$ cat src/rtl/reg_scoreboard.sv
// Register write scoreboard: counts in-flight writes per register and stalls
// decode on RAW hazards or a full counter.
// Latency: stall/issue_ack are combinational; counts update on the next posedge.
// Backpressure: stall holds decode; an issue is consumed only when issue_ack=1.
//
// Ports:
//   clk, rst          clock; asynchronous active-high reset
//   src1/src1_valid   first source of the instruction in decode
//   src2/src2_valid   second source of the instruction in decode
//   issue_valid       decode presents an instruction
//   issue_wb_en       the instruction will write issue_dest
//   issue_dest        destination register of the instruction
//   write_back_en     write-back is writing dest_wb this cycle
//   dest_wb           register being written back
//   stall             decode must hold
//   issue_ack         instruction accepted this cycle
//   pending_mask      bit r set while register r has outstanding writes
//   pending_total     sum of all outstanding writes
//   underflow_err     sticky: write-back seen with nothing pending
module reg_scoreboard #(
   parameter int NUM_REGS    = 16,
   parameter int MAX_PENDING = 3
) (
   input  logic                clk,
   input  logic                rst,
   input  logic [3:0]          src1,
   input  logic                src1_valid,
   input  logic [3:0]          src2,
   input  logic                src2_valid,
   input  logic                issue_valid,
   input  logic                issue_wb_en,
   input  logic [3:0]          issue_dest,
   input  logic                write_back_en,
   input  logic [3:0]          dest_wb,
   output logic                stall,
   output logic                issue_ack,
   output logic [NUM_REGS-1:0] pending_mask,
   output logic [5:0]          pending_total,
   output logic                underflow_err
);

   localparam logic [1:0] LP_MAX = 2'(MAX_PENDING);

   logic [1:0] r_count [NUM_REGS];
   logic       r_underflow;

   // Counts widened to the full 4-bit register address space; addresses
   // beyond NUM_REGS read as zero so any index is safe.
   logic [1:0] w_cnt16 [16];

   generate
      for (genvar g = 0; g < 16; g++) begin : g_pad
         if (g < NUM_REGS) begin : g_live
            assign w_cnt16[g] = r_count[g];
         end else begin : g_dead
            assign w_cnt16[g] = 2'd0;
         end
      end
   endgenerate

   logic       w_wb_live;
   logic       w_underflow;
   logic [1:0] w_eff_src1;
   logic [1:0] w_eff_src2;
   logic       w_dest_full;
   logic       w_inc;
   logic [NUM_REGS-1:0] w_inc_vec;
   logic [NUM_REGS-1:0] w_dec_vec;

   // A write-back only retires something when the target has a pending write;
   // otherwise it is an underflow and the counts are left alone.
   assign w_wb_live   = write_back_en && (w_cnt16[dest_wb] != 2'd0);
   assign w_underflow = write_back_en && (w_cnt16[dest_wb] == 2'd0);

   // The register file writes on the negedge, so a same-cycle write-back
   // already satisfies one outstanding write for decode's reads.
   assign w_eff_src1 = w_cnt16[src1] - {1'b0, (w_wb_live && (dest_wb == src1))};
   assign w_eff_src2 = w_cnt16[src2] - {1'b0, (w_wb_live && (dest_wb == src2))};

   // A full destination is still issuable when write-back frees a slot on
   // the same register this cycle: the increment and decrement cancel.
   assign w_dest_full = (w_cnt16[issue_dest] == LP_MAX) &&
                        !(write_back_en && (dest_wb == issue_dest));

   always_comb begin
      stall = 1'b0;
      if (issue_valid) begin
         stall = (src1_valid  && (w_eff_src1 != 2'd0)) ||
                 (src2_valid  && (w_eff_src2 != 2'd0)) ||
                 (issue_wb_en && w_dest_full);
      end
   end

   assign issue_ack = issue_valid && !stall;
   assign w_inc     = issue_ack && issue_wb_en;

   always_comb begin
      w_inc_vec = '0;
      w_dec_vec = '0;
      for (int i = 0; i < NUM_REGS; i++) begin
         w_inc_vec[i] = w_inc     && (issue_dest == 4'(i));
         w_dec_vec[i] = w_wb_live && (dest_wb    == 4'(i));
      end
   end

   always_ff @(posedge clk or posedge rst) begin
      if (rst) begin
         for (int i = 0; i < NUM_REGS; i++) begin
            r_count[i] <= 2'd0;
         end
      end else begin
         for (int i = 0; i < NUM_REGS; i++) begin
            if (w_inc_vec[i] && !w_dec_vec[i]) begin
               r_count[i] <= r_count[i] + 2'd1;
            end else if (w_dec_vec[i] && !w_inc_vec[i]) begin
               r_count[i] <= r_count[i] - 2'd1;
            end
         end
      end
   end

   always_ff @(posedge clk or posedge rst) begin
      if (rst) begin
         r_underflow <= 1'b0;
      end else if (w_underflow) begin
         r_underflow <= 1'b1;
      end
   end

   assign underflow_err = r_underflow;

   always_comb begin
      pending_mask  = '0;
      pending_total = 6'd0;
      for (int i = 0; i < NUM_REGS; i++) begin
         pending_mask[i] = (r_count[i] != 2'd0);
         pending_total   = pending_total + 6'(r_count[i]);
      end
   end

endmodule

$ cat config.mk
export PLATFORM = ihp-sg13g2
export DESIGN_NAME = reg_scoreboard
export DESIGN_NICKNAME = d
export VERILOG_FILES = /design/src/rtl/reg_scoreboard.sv
export SDC_FILE = /design/constraint.sdc
export NUM_CORES = 1
export LEC_CHECK = 0
export BUFFER_PORTS_ARGS = -buffer_cell sg13g2_buf_2
export CAP_MARGIN = 20
export CORE_AREA = 18 18 137 169
export CTS_BUF_LIST = sg13g2_buf_16
export DETAILED_ROUTE_END_ITERATION = 8
export DIE_AREA = 0 0 155 187
export GPL_ROUTABILITY_DRIVEN = 0
export PLACE_DENSITY = 0.68
export SLEW_MARGIN = 15
export SYNTH_ARGS = -nofsm -noshare
export SYNTH_HDL_FRONTEND = slang
export SYNTH_SLANG_ARGS = --single-unit
$ cat constraint.sdc
create_clock -name clk -period 4.6 [get_ports clk]
set_input_delay 0.46 -clock clk [delete_from_list [all_inputs] [get_ports clk]]
set_output_delay 0.46 -clock clk [all_outputs]
set_load 0.005 [all_outputs]
==> run summary, run 1 <==
Top FF cell, synth: dfrbpq_1
Final Non-Filler Cells: 643
Critical Path Start: r_count[28]$_DFFE_PP0P_
Well tap count: 0
Top cell type's share of synthesized area: 0.204
Number of gates resized after cts: 0
Hold Vio Cnt, Final: 0
CP Max Fanout: 8
CTS buffer count: 9
CTS Hold Bufs: 0
Run status: finished, final reports clean
Average size of a mapped cell: 13.3 µm²
Final min period: 3.11 ns
Hold endpoint: r_count[13]$_DFFE_PP0P_
Metal2 WL: 9660 µm
Die Width: 155 µm
WL Metal4: 1040 µm
Core area: 17500 µm²
Clock skew: 0.00377 ns
Post-synth cell types: 32
Grt total ovfl: 0
Most used cell along the critical path: a21oi_1
Total number of vias: 4377
Hold Startpoint: r_count[13]$_DFFE_PP0P_
Slew headroom: 0.834
CP arrival: 2.65 ns
Cells along the critical path: o21ai_1 -> a21oi_1 -> a21o_1 -> a22oi_1 -> a21oi_1 -> a221oi_1 -> xor2_1 -> xnor2_1 -> a21oi_1 -> a221oi_1 -> xor2_1 -> xnor2_1 -> buf_2
Pre-Repair DR Iteration Count: 5
Multi-input gate area: 5520 µm²
Worst-margin pin slew: 0.416 ns
P&R area growth vs syn: 7.20%
Die Span Y: 187 µm
Residual DRC: 0
Synth top area cells: dfrbpq_1 20%, xnor2_1 12%, mux4_1 12%
Wire per inst: 28.2 µm
Final setup margin: 1.49 ns
Ys Warns: 1
Antenna Nets Post-Route: 0
Insertion delay to the later sink of the worst-skew pair: 0.16 ns
First-pass GRT wire length: 28200 µm
Class of the worst hold path: flip-flop to flip-flop
Num ports: 48
# diodes: 0
Clock slew seen by the registers of the worst setup and hold paths: 0.02 ns
Tcrit/Tclk final: 0.677
Post-synthesis sequential area ratio: 0.204
WP data required: 4.14 ns
Share of layout cells above drive strength 1: 0.0933
Number of global-route vias before repair: 4136
Clk buf depth: 2
HPWL after DPL: 14900 µm
Register-to-register setup slack: 2.00 ns
Mapped Cells: 598
Slew Limit Fails: 0
Largest area contributor in the netlist: dfrbpq_1
Yosys reg bits: 33
CP Capture Type: primary output
Nets: 661
Max-fanout violation count: 0
Setup CP Type: flip-flop to primary output
Initial DRC Count: 230
Fillcell total: 1092
R2R Path Start: r_count[18]$_DFFE_PP0P_
Startpoint types: flip-flop
Reg2Reg Depth: 13
Placed insts: 627
Initial Util: 0.454
Syn Nets: 621
Cell row count: 39
Max-cap check violation count: 0
GRT Overall Usage: 0.0868
Total negative setup slack: 0 ns
Register area: 1620 µm²
RSZ-0062 raised after global routing: no
F_max: 321 MHz
Largest net degree at the start of global routing: 9
Slowest stage cell, crit path: a221oi_1
Vias/cell: 6.81
Placement Setup Slack: 1.66 ns
CTS tree: built
Post-Syn Area: 7940 µm²
Post-Route WL: 18100 µm
Number of I/O port buffers: 47
Setup violations, final: 0
Worst path max stage delay: 0.29 ns
CTS sink count: 33
Metal3 wire length: 7340 µm
Cell depth of the worst hold path: 2
Die area: 29000 µm²
CTS root buffer: buf_16
CTS H-Tree Depth: 3
Setup Fix Bufs, Post-CTS: 0
Hold Slack: 0.300 ns
Initial antenna violation count: 0
Reg2reg end: r_count[7]$_DFFE_PP0P_
per-layer routing:
layer | share of wire | global-route usage | vias up
Metal5 | 0.0041 | 0 | -
Metal4 | 0.057 | 0.00354 | 6
Metal3 | 0.41 | 0.123 | 179
Metal2 | 0.53 | 0.236 | 2024
Metal1 | - | - | 2168
how the worst max path moves through the flow:
stage / end
global placement: pending_total[4]
global route: pending_total[4]
finish: pending_total[3]
detailed placement: pending_total[3]
CTS: pending_total[3]
floorplan: pending_total[4]
placed cells by master, fill, tap and decap left out, types with 10 or more instances in the layout:
cell type,netlist,layout
inv_1,42,49
nand4_1,10,10
a22oi_1,10,10
dfrbpq_1,33,33
a21o_1,13,13
and2_1,16,16
nand2_1,60,60
nor2b_1,21,21
mux4_1,24,24
xnor2_1,67,67
o21ai_1,55,55
a21oi_1,32,32
buf_1,23,37
nand3_1,36,36
xor2_1,25,25
nor2_1,44,44
buf_2,23,47
through the flow:
stage	cell area, µm²	utilization
after floorplan	7940	-
after global placement	8060	0.461
after detailed placement	8060	0.461
after CTS	8510	0.487
after global routing	8510	0.487
final	8510	0.487
worst max-delay path: cells and delay by family, from the launching register on:
kind / cells / cell delay, ns
XOR/XNOR: 4 / 0.85
AO/OA/AOI/OAI: 8 / 1.29
flip-flops: 1 / 0.26
buffers and inverters: 1 / 0.09
area by class of cell:
| class | instances | share of cell area |
|---|---|---|
| Inverter | 42 | 0.0269 |
| Multi-Input combinational cell | 468 | 0.649 |
| Clock inverter | 7 | 0.00448 |
| Timing Repair Buffer | 84 | 0.0817 |
| Clock buffer | 9 | 0.0480 |
| Sequential cell | 33 | 0.190 |
synth_stat cells, types with 3 or more instances:
cell type   n
xnor2_1    67
nand4_1    10
a22oi_1    10
mux4_1     24
dfrbpq_1   33
nor3_1      7
nor2_1     44
o21ai_1    55
buf_1      23
buf_8       7
or2_1       5
and2_1     16
nand2_1    60
nand3_1    36
a21oi_1    32
nor2b_1    21
inv_1      42
nand2b_1    9
mux2_1      5
a221oi_1    9
and3_1      4
buf_2      23
a21o_1     13
nor4_1      4
nand3b_1    3
xor2_1     25
state kept, by name (all words and copies together), names as in the netlist:
register / cells
r_count: 32
underflow_err: 1
cell families after synthesis:
| family | Yosys count | share of synthesized area |
|---|---|---|
| and+or+nand+nor | 224 | 0.242 |
| AOI/OAI and AO/OA | 121 | 0.154 |
| buffers and inverters | 97 | 0.101 |
| DFF | 33 | 0.204 |
| xor gates and xnor gates | 92 | 0.168 |
| muxes | 31 | 0.132 |
Power of run 1 is left out: the tool's default activity adds up to more than one toggle a clock period on the data nets, which glitch-free logic cannot reach.
==> inputs of run 2 (changes only) <==
--- a/config.mk
+++ b/config.mk
@@ -5,14 +5,15 @@
 export SDC_FILE = /design/constraint.sdc
 export NUM_CORES = 1
 export LEC_CHECK = 0
+export ABC_AREA = 1
 export BUFFER_PORTS_ARGS = -buffer_cell sg13g2_buf_2
 export CAP_MARGIN = 20
-export CORE_AREA = 18 18 137 169
+export CORE_AREA = 18 18 138 171
 export CTS_BUF_LIST = sg13g2_buf_16
 export DETAILED_ROUTE_END_ITERATION = 8
-export DIE_AREA = 0 0 155 187
+export DIE_AREA = 0 0 156 189
 export GPL_ROUTABILITY_DRIVEN = 0
-export PLACE_DENSITY = 0.68
+export PLACE_DENSITY = 0.71
 export SLEW_MARGIN = 15
 export SYNTH_ARGS = -nofsm -noshare
 export SYNTH_HDL_FRONTEND = slang
==> constraint.sdc (replaced) <==
create_clock -name clk -period 2.6 [get_ports clk]
set_input_delay 0.26 -clock clk [delete_from_list [all_inputs] [get_ports clk]]
set_output_delay 0.26 -clock clk [all_outputs]
set_load 0.005 [all_outputs]
==> run 2 against run 1 <==
Die area is 1.7% higher. Sequential share of layout area is 0.55 points lower. Via count is 13% higher. Core utilization is 0.30 points higher. Register-to-register slack worse by 1.8 ns. Clock skew is 0.00056 ns lower. First-iteration DRC count is 35% higher. Non-clock buffer count is 5 higher. Critical path depth is 7 higher. Worst setup slack worse by 1.4 ns. Area after synthesis is 2.4% higher. Critical path type unchanged. Largest cell class unchanged.
==> run summary, run 2 <==
CTS buffer count: 9 (unchanged)
GRT Overall Usage: 0.0900 (+0.00321)
Max-cap check violation count: 0 (unchanged)
Slowest stage cell, crit path: dfrbpq_1
P&R area growth vs syn: 8.93%
HPWL after DPL: 16100 µm (+8.1%)
Post-synth cell types: 32 (unchanged)
Die area: 29500 µm² (+1.7%)
Run status: finished, final reports clean
Placement Setup Slack: 0.00429 ns (-1.65 ns)
Cell row count: 40 (+2.6%)
Hold Vio Cnt, Final: 0 (unchanged)
First-pass GRT wire length: 29500 µm (+4.7%)
Most common cell after layout, fill and taps aside: nand2_1
Register-to-register setup slack: 0.21 ns (-1.79 ns)
Final setup margin: 0.0960 ns (-1.39 ns)
CTS tree: built
Area of placed instances: 8340 µm² (+3.5%)
Startpoint types: flip-flop
Commonest cells post-synth: 200 x nand2_1, 84 x xnor2_1, 83 x nand3_1
Synth top area cells: dfrbpq_1 20%, nand2_1 18%, xnor2_1 15%
Number of global-route vias before repair: 4557 (+10%)
Slew Limit Fails: 0 (unchanged)
Worst path max stage delay: 0.29 ns (about the same)
Setup CP Type: flip-flop to primary output
Multi-input gate area: 5540 µm² (+0.43%)
Yosys reg bits: 33 (unchanged)
WP data required: 2.34 ns (-1.80 ns)
Largest register FFs: 32 (unchanged)
Cells along the critical path: xnor2_1 -> xnor2_1 -> nand2_1 -> a21oi_1 -> nand2b_2 -> nand2_2 -> xnor2_1 -> a21oi_1 -> inv_1 -> nand2_1 -> nand2_1 -> nand2_1 -> nand2_1 -> nor2_1 -> o21ai_1 -> nand2_2 -> nand2_2 -> nand2_1 -> nand2_1 -> buf_2
Clock slew seen by the registers of the worst setup and hold paths: 0.02 ns (about the same)
Leading cell type by number of instances after synthesis: nand2_1
CP Capture Type: primary output
Crit path max-delay family: simple AND/OR/NAND/NOR gates
Top FF cell, synth: dfrbpq_1
Initial Util: 0.450 (-0.00447)
Post-Route WL: 19700 µm (+8.8%)
Pre-Repair DR Iteration Count: 4 (-1)
Antenna Nets Post-Route: 0 (unchanged)
Cell depth of the worst hold path: 2 (unchanged)
Max-fanout violation count: 0 (unchanged)
Slew headroom: 0.880 (+0.0456)
Initial DRC Count: 311 (+35%)
Average size of a mapped cell: 11.1 µm² (-16%)
Total number of vias: 4936 (+13%)
CP arrival: 2.24 ns (-0.41 ns)
Metal2 WL: 10100 µm (+4.9%)
Top cell type's share of synthesized area: 0.199 (-0.00474)
Clock skew: 0.00321 ns (-0.000564 ns)
Largest area contributor in the netlist: dfrbpq_1
Well tap count: 0 (unchanged)
RSZ-0062 raised after global routing: yes
Design Area, Final: 8850 µm² (+4.0%)
F_max: 399 MHz
Biggest register: r_count
Mapped Cells: 733 (+23%)
CTS Hold Bufs: 0 (unchanged)
Total negative setup slack: 0 ns (unchanged)
Die Span Y: 189 µm (+1.1%)
Share of layout cells above drive strength 1: 0.138 (+0.0444)
Ys Warns: 1 (unchanged)
Register area: 1630 µm² (+1.0%)
Vias/cell: 6.18 (-9.2%)
CTS H-Tree Depth: 3 (unchanged)
Most used cell along the critical path: nand2_1
Number of I/O port buffers: 47 (unchanged)
Class of the worst hold path: flip-flop to flip-flop
Setup violations, final: 0 (unchanged)
R2R Path Start: r_count[20]$_DFFE_PP0P_
Syn Nets: 756 (+22%)
Core area: 18100 µm² (+3.4%)
Die Width: 156 µm (+0.65%)
Hold endpoint: underflow_err$_DFFE_PP0P_
WL Metal4: 1490 µm (+44%)
Initial antenna violation count: 0 (unchanged)
Wire per inst: 24.7 µm (-12%)
Grt total ovfl: 0 (unchanged)
Insertion delay to the later sink of the worst-skew pair: 0.16 ns (about the same)
Final min period: 2.50 ns
Reg2Reg Depth: 19 (+6)
CTS root buffer: buf_16
Reg2reg end: r_count[25]$_DFFE_PP0P_
# diodes: 0 (unchanged)
Tcrit/Tclk final: 0.963
Hold Startpoint: underflow_err$_DFFE_PP0P_
Post-synthesis sequential area ratio: 0.199 (-0.00474)
Residual DRC: 0 (unchanged)
CP Max Fanout: 6 (-2)
CTS sink count: 33 (unchanged)
Worst-margin pin slew: 0.302 ns (-0.114 ns)
Clk buf depth: 2 (unchanged)
Largest net degree at the start of global routing: 9 (unchanged)
Placed insts: 780 (+24%)
Fillcell total: 1191 (+9.1%)
Cell count along the critical path: 20 (+7)
Post-Syn Area: 8120 µm² (+2.4%)
Nets: 817 (+24%)
Final Non-Filler Cells: 799 (+24%)
Most frequent cells in the layout: 199 x nand2_1, 84 x xnor2_1, 83 x nand3_1, 77 x inv_1, 48 x buf_2
Metal3 wire length: 7950 µm (+8.4%)
Num ports: 48 (unchanged)
CP Buf/Inv Count: 2 (+1)
[run 2: cell types whose count changed after synthesis, sizes merged, moves of 17 or more]
cell	before	now
mux4	24	0
nand3	36	83
inv	42	84
nand2	60	213
xnor2	67	84
[run 2: area by class of cell]
| type | instances | share of cell area |
|---|---|---|
| clock buffer | 9 | 0.0461 |
| clock inverter | 7 | 0.00431 |
| inverter | 84 | 0.0558 |
| multi-input combinational | 577 | 0.626 |
| sequential | 33 | 0.185 |
| timing repair buffer | 89 | 0.0828 |
[run 2: how the worst max path moves through the flow]
stage	endpoint	from	slack, ns
final	pending_total[5]	r_count[14]$_DFFE_PP0P_	0.1
after global routing	pending_total[4]	r_count[3]$_DFFE_PP0P_	-0.13
after CTS	pending_total[5]	r_count[2]$_DFFE_PP0P_	0.04
after detailed placement	r_count[14]$_DFFE_PP0P_	dest_wb[1]	0.004
after global placement	r_count[15]$_DFFE_PP0P_	dest_wb[1]	0.009
after floorplan	pending_total[5]	r_count[15]$_DFFE_PP0P_	0.53
[run 2: logic make-up (layout without fill, tap and decap cells)]
| group | count (synthesis) | in the layout | share of synthesized area |
|---|---|---|---|
| compound gates | 111 | 111 | 0.138 |
| xor+xnor | 93 | 93 | 0.166 |
| buf+inv | 123 | 189 | 0.121 |
| flops | 33 | 33 | 0.199 |
| simple gates | 373 | 373 | 0.377 |
[run 2: worst reg2reg max path: cells and delay by family, from the launching register on]
| kind | cells | stage delay (ns) |
|---|---|---|
| xor+xnor | 1 | 0.14 |
| simple gates | 16 | 1.63 |
| buf+inv | 1 | 0.17 |
| compound gates | 1 | 0.10 |
| flops | 1 | 0.23 |
[run 2: per-layer routing]
metal	share of wire	global-route usage	vias up
Metal5	0.0061	0	-
Metal4	0.076	0.000456	13
Metal3	0.40	0.133	206
Metal2	0.51	0.238	2223
Metal1	-	-	2494
[run 2: repair_timing]
action | 4_1_cts | 5_1_grt
gates resized for setup | 0 | 16
endpoints found under the hold margin | 0 | 0
endpoints found under the setup margin | 0 | 14
setup buffers | 0 | 3
[run 2: metrics by stage]
stage | hold WS (ns) | utilization
3_3_place_gp | 0.286 | 0.462
6_report | 0.291 | 0.490
3_5_place_dp | 0.282 | 0.462
5_1_grt | 0.312 | 0.490
4_1_cts | 0.287 | 0.486
2_1_floorplan | 0.267 | -
Power of run 2 is left out for the same reason.
==> inputs of run 3 (changes only) <==
--- a/config.mk
+++ b/config.mk
@@ -5,15 +5,16 @@
 export SDC_FILE = /design/constraint.sdc
 export NUM_CORES = 1
 export LEC_CHECK = 0
-export ABC_AREA = 1
 export BUFFER_PORTS_ARGS = -buffer_cell sg13g2_buf_2
 export CAP_MARGIN = 20
-export CORE_AREA = 18 18 138 171
+export CELL_PAD_IN_SITES_DETAIL_PLACEMENT = 0
+export CELL_PAD_IN_SITES_GLOBAL_PLACEMENT = 1
+export CORE_AREA = 18 18 140 173
 export CTS_BUF_LIST = sg13g2_buf_16
 export DETAILED_ROUTE_END_ITERATION = 8
-export DIE_AREA = 0 0 156 189
+export DIE_AREA = 0 0 158 191
 export GPL_ROUTABILITY_DRIVEN = 0
-export PLACE_DENSITY = 0.71
+export PLACE_DENSITY = 0.83
 export SLEW_MARGIN = 15
 export SYNTH_ARGS = -nofsm -noshare
 export SYNTH_HDL_FRONTEND = slang
==> run 3 against run 2 <==
The run now ends with setup timing unresolved. Wire length fell by 1.8%. Clock-buffer cell count is the same. Maximum frequency shrank 8.8%. Core utilization is 1.3 points higher. Hold slack worse by 0.0061 ns.
==> run summary, run 3 (synthesis results as in run 1) <==
Cell row count: 40 (unchanged)
Hold Vio Cnt, Final: 0 (unchanged)
Initial antenna violation count: 0 (unchanged)
Final setup margin: -0.147 ns (-0.243 ns)
Cells along the critical path: buf_8 -> o21ai_1 -> nand4_1 -> buf_1 -> nand3_1 -> nand4_1 -> buf_2 -> a21o_1 -> buf_1 -> a221oi_1 -> nor4_2 -> o21ai_1 -> a21oi_2 -> a21oi_2 -> nor3_2 -> o21ai_1 -> xnor2_1 -> buf_2
Clock skew: 0.00318 ns (-0.0000232 ns)
Fillcell total: 1126 (-5.5%)
Most used cell along the critical path: o21ai_1
Wire per inst: 26.8 µm (+8.5%)
F_max: 364 MHz (-8.8%)
Clock slew seen by the registers of the worst setup and hold paths: 0.02 ns (about the same)
P&R area growth vs syn: 16.3%
Worst path max stage delay: 0.19 ns (-0.10 ns)
Insertion delay to the later sink of the worst-skew pair: 0.16 ns (about the same)
Core area: 18400 µm² (+1.6%)
Failing checks: setup timing
CP Capture Type: primary output
Die area: 30200 µm² (+2.4%)
Well tap count: 0 (unchanged)
CTS root buffer: buf_16
Initial DRC Count: 386 (+24%)
CP Max Fanout: 8 (+2)
Reg2Reg Depth: 15 (-4)
Total number of vias: 4702 (-4.7%)
Final min period: 2.75 ns (+0.243 ns)
Residual DRC: 0 (unchanged)
RSZ-0062 raised after global routing: yes
Most frequent cells in the layout: 100 x buf_1, 67 x xnor2_1, 61 x buf_2, 56 x nand2_1, 55 x o21ai_1
Post-Route WL: 19300 µm (-1.8%)
# diodes: 0 (unchanged)
Run status: complete, but fails checks
R2R Path Start: r_count[10]$_DFFE_PP0P_
Tcrit/Tclk final: 1.06 (+0.0935)
Register-to-register setup slack: 0.13 ns (-0.08 ns)
CTS Hold Bufs: 0 (unchanged)
Startpoint types: flip-flop
Max-fanout violation count: 0 (unchanged)
First-pass GRT wire length: 29700 µm (+0.56%)
CP arrival: 2.49 ns (+0.25 ns)
Number of global-route vias before repair: 4458 (-2.2%)
Setup violations, final: 4 (+4)
WP data required: 2.34 ns (about the same)
CTS H-Tree Depth: 3 (unchanged)
Share of layout cells above drive strength 1: 0.138 (+0.000640)
Vias/cell: 6.50 (+5.3%)
Class of the worst hold path: flip-flop to flip-flop
Slew headroom: 0.854 (-0.0254)
Largest net degree at the start of global routing: 9 (unchanged)
Reg2reg end: r_count[21]$_DFFE_PP0P_
CTS sink count: 33 (unchanged)
GRT Overall Usage: 0.0864 (-0.00356)
Die Span Y: 191 µm (+1.1%)
Pre-Repair DR Iteration Count: 5 (+1)
Largest register FFs: 32 (unchanged)
Slew Limit Fails: 0 (unchanged)
Slowest stage cell, crit path: dfrbpq_2
Num ports: 48 (unchanged)
Setup CP Type: flip-flop to primary output
Nets: 741 (-9.3%)
Final Non-Filler Cells: 723 (-9.5%)
Register area: 1640 µm² (+0.22%)
Critical Path Start: r_count[14]$_DFFE_PP0P_
Initial Util: 0.432 (-0.0174)
Clk buf depth: 2 (unchanged)
Grt total ovfl: 0 (unchanged)
Die Width: 158 µm (+1.3%)
Worst-margin pin slew: 0.365 ns (+0.0638 ns)
Max-cap check violation count: 0 (unchanged)
Antenna Nets Post-Route: 0 (unchanged)
Most common cell after layout, fill and taps aside: buf_1
Multi-input gate area: 5580 µm² (+0.56%)
Worst Setup EP: pending_total[4]
CTS buffer count: 9 (unchanged)
Number of I/O port buffers: 47 (unchanged)
Total negative setup slack: -0.385 ns (-0.385 ns)
Biggest register: r_count
HPWL after DPL: 15500 µm (-3.6%)
CTS tree: built
Placed insts: 650 (-17%)
==> run 3: cell type report <==
| cell class | count | share of cell area |
|---|---|---|
| inverters | 42 | 0.0248 |
| repair buffers | 164 | 0.145 |
| clock buffers | 9 | 0.0442 |
| clock inverters | 7 | 0.00413 |
| multi-input cells | 468 | 0.604 |
| flip-flops and latches | 33 | 0.177 |
==> run 3: per-layer routing <==
layer	routed length (µm)	part of all wire	GRT usage
Metal4	1560	0.081	0.00398
Metal2	10000	0.52	0.230
Metal3	7710	0.40	0.123
Metal5	32	0.0017	0
==> run 3: critical path, delay by kind of cell, from the launching register on <==
family          cells  cell delay, ns
buf+inv             5            0.50
flops               1            0.19
compound gates      7            1.00
simple gates        5            0.50
xor+xnor            1            0.12
==> run 3: metrics by stage <==
| step | setup WS [ns] | cell area, µm² | hold slack, ns | utilization |
|---|---|---|---|---|
| 6_report | -0.147 | 9230 | 0.285 | 0.503 |
| 5_1_grt | -0.318 | 9230 | 0.290 | 0.503 |
| 3_5_place_dp | 0.0243 | 8250 | 0.276 | 0.449 |
| 2_1_floorplan | 0.367 | 7940 | 0.273 | - |
| 4_1_cts | 0.000107 | 9010 | 0.287 | 0.491 |
| 3_3_place_gp | 0.132 | 8250 | 0.274 | 0.449 |
==> run 3: worst min-delay path by stage <==
stage	end	cells past startpoint	slack (ns)	startpoint
6_report	underflow_err$_DFFE_PP0P_	1	0.29	underflow_err$_DFFE_PP0P_
4_1_cts	underflow_err$_DFFE_PP0P_	1	0.29	underflow_err$_DFFE_PP0P_
2_1_floorplan	underflow_err$_DFFE_PP0P_	1	0.27	underflow_err$_DFFE_PP0P_
5_1_grt	underflow_err$_DFFE_PP0P_	2	0.29	write_back_en
3_3_place_gp	underflow_err$_DFFE_PP0P_	1	0.27	underflow_err$_DFFE_PP0P_
3_5_place_dp	underflow_err$_DFFE_PP0P_	1	0.28	underflow_err$_DFFE_PP0P_
==> run 3: what timing repair did <==
action	4_1_cts	5_1_grt
endpoints found under the setup margin	3	10
pin swaps	30	35
setup buffers	36	21
resized for setup	16	18
Power of run 3 is left out for the same reason.
